**src/rtl/id_hazard_tracker_pkg.sv**
```systemverilog
// rtl/id_hazard_tracker_pkg.sv - shared types and constants for the ID-stage hazard tracker
package id_hazard_tracker_pkg;

    localparam int ADDR_W = 5;

    // Register $0 is hardwired to zero, so it never carries a real dependency
    localparam logic [ADDR_W-1:0] ZERO_REG = 5'd0;

    typedef struct packed {
        logic              reg_write;
        logic [ADDR_W-1:0] write_addr;
        logic              mem_read;
    } hazard_tag_t;

    localparam hazard_tag_t BUBBLE_TAG = '0;

endpackage

```
**src/rtl/id_hazard_tracker_match.sv**
```systemverilog
// rtl/id_hazard_tracker_match.sv - load-use compare of one source register against one stage tag
module hazard_match
    import id_hazard_tracker_pkg::*;
(
    input  logic              i_use,
    input  logic [ADDR_W-1:0] i_src,
    input  hazard_tag_t       i_tag,
    output logic              o_match
);

    // Only a pending load writing the same non-zero register is a hazard
    assign o_match = i_use
                   && (i_src != ZERO_REG)
                   && i_tag.reg_write
                   && i_tag.mem_read
                   && (i_tag.write_addr == i_src);

endmodule

```
**src/rtl/id_hazard_tracker.sv**
```systemverilog
// rtl/id_hazard_tracker.sv - EX/MEM write-tag pipeline and load-use stall generation (optional HAZARD_STATS_EN counters)
module id_hazard_tracker #(
    parameter int ADDR_W = id_hazard_tracker_pkg::ADDR_W
`ifdef HAZARD_STATS_EN
    ,
    parameter int CNT_W  = 32
`endif
) (
    input  logic              clk,
    input  logic              reset,
    input  logic              hold,
    input  logic              id_valid,
    input  logic [ADDR_W-1:0] id_rs,
    input  logic [ADDR_W-1:0] id_rt,
    input  logic              id_use_rs,
    input  logic              id_use_rt,
    input  logic              id_reg_write,
    input  logic              id_mem_read,
    input  logic [ADDR_W-1:0] id_write_addr,
    input  logic              flush,
    output logic              ID_EX_RegWrite,
    output logic [ADDR_W-1:0] ID_EX_WriteAddr,
    output logic              ID_EX_MemRead,
    output logic              EX_MEM_RegWrite,
    output logic [ADDR_W-1:0] EX_MEM_WriteAddr,
    output logic              EX_MEM_MemRead,
    output logic              stall
`ifdef HAZARD_STATS_EN
    ,
    output logic [CNT_W-1:0]  stall_cycles,
    output logic [CNT_W-1:0]  load_use_events
`endif
);

    import id_hazard_tracker_pkg::*;

    hazard_tag_t r_ex_tag;
    hazard_tag_t r_mem_tag;
    hazard_tag_t w_id_tag;
    hazard_tag_t w_ex_next;
    logic        w_rs_ex;
    logic        w_rt_ex;
    logic        w_rs_mem;
    logic        w_rt_mem;
    logic        w_stall;

    hazard_match u_rs_ex  (.i_use(id_use_rs), .i_src(id_rs), .i_tag(r_ex_tag),  .o_match(w_rs_ex));
    hazard_match u_rt_ex  (.i_use(id_use_rt), .i_src(id_rt), .i_tag(r_ex_tag),  .o_match(w_rt_ex));
    hazard_match u_rs_mem (.i_use(id_use_rs), .i_src(id_rs), .i_tag(r_mem_tag), .o_match(w_rs_mem));
    hazard_match u_rt_mem (.i_use(id_use_rt), .i_src(id_rt), .i_tag(r_mem_tag), .o_match(w_rt_mem));

    // Stall only for a live, unflushed instruction; a flush overrides any hazard
    always_comb begin
        w_stall = id_valid && !flush && (w_rs_ex || w_rt_ex || w_rs_mem || w_rt_mem);
    end

    // Build the tag the ID instruction carries into EX; writes to $0 are dropped
    always_comb begin
        w_id_tag            = BUBBLE_TAG;
        w_id_tag.reg_write  = id_reg_write && (id_write_addr != ZERO_REG);
        w_id_tag.write_addr = id_write_addr;
        w_id_tag.mem_read   = id_mem_read;
        w_ex_next           = (w_stall || flush || !id_valid) ? BUBBLE_TAG : w_id_tag;
    end

    // Advance the EX and MEM tags unless the whole pipeline is frozen
    always_ff @(posedge clk or posedge reset) begin
        if (reset) begin
            r_ex_tag  <= BUBBLE_TAG;
            r_mem_tag <= BUBBLE_TAG;
        end else if (!hold) begin
            r_mem_tag <= r_ex_tag;
            r_ex_tag  <= w_ex_next;
        end
    end

    assign stall            = w_stall;
    assign ID_EX_RegWrite   = r_ex_tag.reg_write;
    assign ID_EX_WriteAddr  = r_ex_tag.write_addr;
    assign ID_EX_MemRead    = r_ex_tag.mem_read;
    assign EX_MEM_RegWrite  = r_mem_tag.reg_write;
    assign EX_MEM_WriteAddr = r_mem_tag.write_addr;
    assign EX_MEM_MemRead   = r_mem_tag.mem_read;

`ifdef HAZARD_STATS_EN
    logic             r_stall_q;
    logic [CNT_W-1:0] r_stall_cycles;
    logic [CNT_W-1:0] r_load_use_events;

    // Count stalled cycles and the first cycle of each stall episode; counters wrap
    always_ff @(posedge clk or posedge reset) begin
        if (reset) begin
            r_stall_q         <= 1'b0;
            r_stall_cycles    <= '0;
            r_load_use_events <= '0;
        end else if (!hold) begin
            r_stall_q <= w_stall;
            if (w_stall) begin
                r_stall_cycles <= r_stall_cycles + 1'b1;
            end
            if (w_stall && !r_stall_q) begin
                r_load_use_events <= r_load_use_events + 1'b1;
            end
        end
    end

    assign stall_cycles    = r_stall_cycles;
    assign load_use_events = r_load_use_events;
`endif

endmodule

```
**config.mk**
```make
export PLATFORM = ihp-sg13g2
export DESIGN_NAME = id_hazard_tracker
export DESIGN_NICKNAME = d
export VERILOG_FILES = /design/src/rtl/id_hazard_tracker_pkg.sv /design/src/rtl/id_hazard_tracker_match.sv /design/src/rtl/id_hazard_tracker.sv
export SDC_FILE = /design/constraint.sdc
export NUM_CORES = 1
export LEC_CHECK = 0
export BUFFER_PORTS_ARGS = -buffer_cell sg13g2_buf_2
export CORE_UTILIZATION = 36
export DETAILED_ROUTE_END_ITERATION = 12
export SETUP_SLACK_MARGIN = 0.05
export SKIP_LAST_GASP = 1
export SLEW_MARGIN = 20
export SYNTH_ARGS = -nofsm -noshare
export SYNTH_HDL_FRONTEND = slang
export SYNTH_SLANG_ARGS = --single-unit
```
**constraint.sdc**
```tcl
create_clock -name clk -period 1.1 [get_ports clk]
set_input_delay 0.165 -clock clk [delete_from_list [all_inputs] [get_ports clk]]
set_output_delay 0.165 -clock clk [all_outputs]
set_load 0.05 [all_outputs]
```
==> impl_metrics.toml <==
[cells_and_area]
most-common-layout-cells = "42 x buf_2, 32 x buf_1, 16 x xor2_1, 10 x dfrbpq_2, 9 x o21ai_1"
syn_to_final_growth_pct = 40.74
layoutNonFillerInstCount = 159
post-route-util = 0.5251
fin_nets = 184
drive_gt1_frac = 0.3774
layout_commonest_cell = "buf_2"
antenna_cells = 0

[grt]
grt_max_degree = 9
grt_antenna_before_repair = 0
grtUsageTotal = 0.05155
grt_overflow = 0
first_global_vias = 893
grt_pass1_wl_um = 5875

[timing]
worst_pin_slew_ns = 0.1724
setup_ws_ns = -0.2574
relSlewSlack = 0.9313
fin_crit_ns = 1.357
grt_setup_unrepaired = "true"
drv_slew = 0
finalCritPeriodShare = 1.234
finalHoldViolCount = 0
skew_ns = 0.01005
fmax_mhz = 736.7
drv_fanout = 0
setup_tns_ns = -0.5710
holdWs_ns = 0.1609
setup_viol = 8

[critical_path]
critPathBufInv = 2
cp_cell_sequence = "buf_1 > xor2_1 > nor4_2 > nand4_1 > a21oi_1 > or2_1 > and2_2 > buf_8"
path_max_fanout = 3
required_ns = 0.94
cp_slowest_cell = "dfrbpq_2"
cp.arrival_ns = 1.19
worstSetupEndpointType = "output port"
critPathTopFamily = "simple AND/OR/NAND/NOR gates"
slowest_delay_ns = 0.21
critPathKind = "reg -> out"
critPathLaunchType = "flop"

[power_and_ir_drop]
totalPowerFinal_w = 0.001166
power_density_nw_per_um2 = 525.3
peakVddDrop_mv = 5.798
p_leak_nw = 136.5

[cts]
h-tree-depth = 1
cts_max_path_buffers = 2
cts_root_buf = "buf_2"
clk_pin_slew_worst_paths_ns = 0.08
clock_latency_ns = 0.18
hold_buffers = 0
cts_buffers = 3
cts_tree = "done"
clock-sinks = 14

[synth]
netlist_instances = 86
synth.yosys.warnings = 1
mappedNetlistArea_um2 = 1577
synth_cell_types = 20
ys_seq_elements = 14
syn_area_per_cell_um2 = 18.33
syn_nets = 110
synth-seq-area-share = 0.4350

[status]
violations = "negative setup slack"
status = "finished, violations left"

[detailed_routing]
wirelength_metal2_um = 1936
drt_first_pass_iters = 4
vias = 822
wl_per_cell_um = 22.98
drt-initial-drc-count = 15
drc = 0
ant_nets = 0
wl_metal3_um = 1691
wl_um = 3654
avgViaCountPerCell = 5.170
metal4_length_um = 26

[die]
tap_cells = 0
die-area_um2 = 10240
num_rows = 17
io_pins = 39
initial_core_util = 0.3731
core_region_area_um2 = 4226
die_h_um = 101.2
die_w_um = 101.2

[placement]
dp_hpwl_um = 3171
gp_congestion = 0.5522
numPortBuffers = 38
dp_cells = 149

[min_path]
hp-class = "in -> reg"

[run]
maxCapViolations = 0
[worst paths after layout]
path	startpoint	endpoint	slack (ns)	cells past startpoint
setup / recovery	EX_MEM_WriteAddr[2]	stall	-0.26	8
max in group asynchronous	reset	ID_EX_WriteAddr[0]	0.56	3
setup reg to reg	EX_MEM_WriteAddr[2]	ID_EX_WriteAddr[0]	-0.05	9
hold reg to reg	ID_EX_RegWrite	ID_EX_RegWrite	0.35	2
min in group asynchronous	reset	ID_EX_WriteAddr[1]	0.33	2
hold / removal	id_write_addr[4]	ID_EX_WriteAddr[4]	0.16	3
[worst reg2reg max path: cells and delay by family, from the launching register on]
family                    cells  stage delay, ns
and+or+nand+nor               3            0.33
buffers and inverters         3            0.25
DFF                           1            0.21
AOI/OAI and AO/OA             2            0.15
xor gates and xnor gates      1            0.10
[power by group]
group          switching, W  total (W)  internal [W]
Combinational      0.000140   0.000249      0.000109
Clock              0.000102   0.000167     0.0000651
Sequential        0.0000211   0.000750      0.000729
[sequential cells by signal, summed over array words and instances (netlist names)]
signal and cells:
EX_MEM_WriteAddr 5, ID_EX_WriteAddr 5, EX_MEM_MemRead 1, EX_MEM_RegWrite 1, ID_EX_MemRead 1, ID_EX_RegWrite 1
[layout make-up]
class	count	area (um^2)
fillers	255	2007
multi-input cells	67	843.7
flip-flops and latches	14	704.0
repair buffers	72	626.0
clock buffers	4	34.47
inverters	2	10.89
[routing by layer]
metal,track usage,share of wire,vias up
Metal5,0,0,-
Metal4,0,0.0071,0
Metal3,0.07950,0.46,4
Metal2,0.1342,0.53,357
Metal1,-,-,461
[timing repair]
item | CTS | global route
setup buffers | 1 | 6
gates resized for setup | 2 | 3
pin swaps | 12 | 4
endpoints found under the setup margin | 8 | 8
[kinds of logic (layout without fill, tap and decap cells)]
kind of cell | after synthesis | after routing | synth area share
compound gates | 11 | 11 | 0.06329
buf+inv | 5 | 78 | 0.03107
flops | 14 | 14 | 0.4350
mux | 7 | 7 | 0.08055
xor+xnor | 20 | 20 | 0.1841
simple gates | 29 | 29 | 0.2060
[per-stage QoR]
step,area [um^2],worst slack [ns]
4_1_cts,2166,-0.2421
3_3_place_gp,2110,-0.1406
2_1_floorplan,1597,-0.1332
5_1_grt,2219,-0.3598
6_report,2219,-0.2574
3_5_place_dp,2110,-0.1547
[synthesized netlist by cell type (all sizes together)]
cell type  number  area share
inv             2      0.0069
nand2           7       0.032
buf             3       0.024
mux2            7       0.081
nor4            5       0.062
or4             2       0.020
and2            1      0.0058
o21ai           9       0.052
xor2           16        0.15
nand2b          1      0.0058
dfrbpq         14        0.43
xnor2           4       0.037
nand4           5       0.035
nor2b           1      0.0058
nand3           6       0.035
a21oi           2       0.012
or2             1      0.0058
No activity file was read; power rests on OpenSTA's default activity.
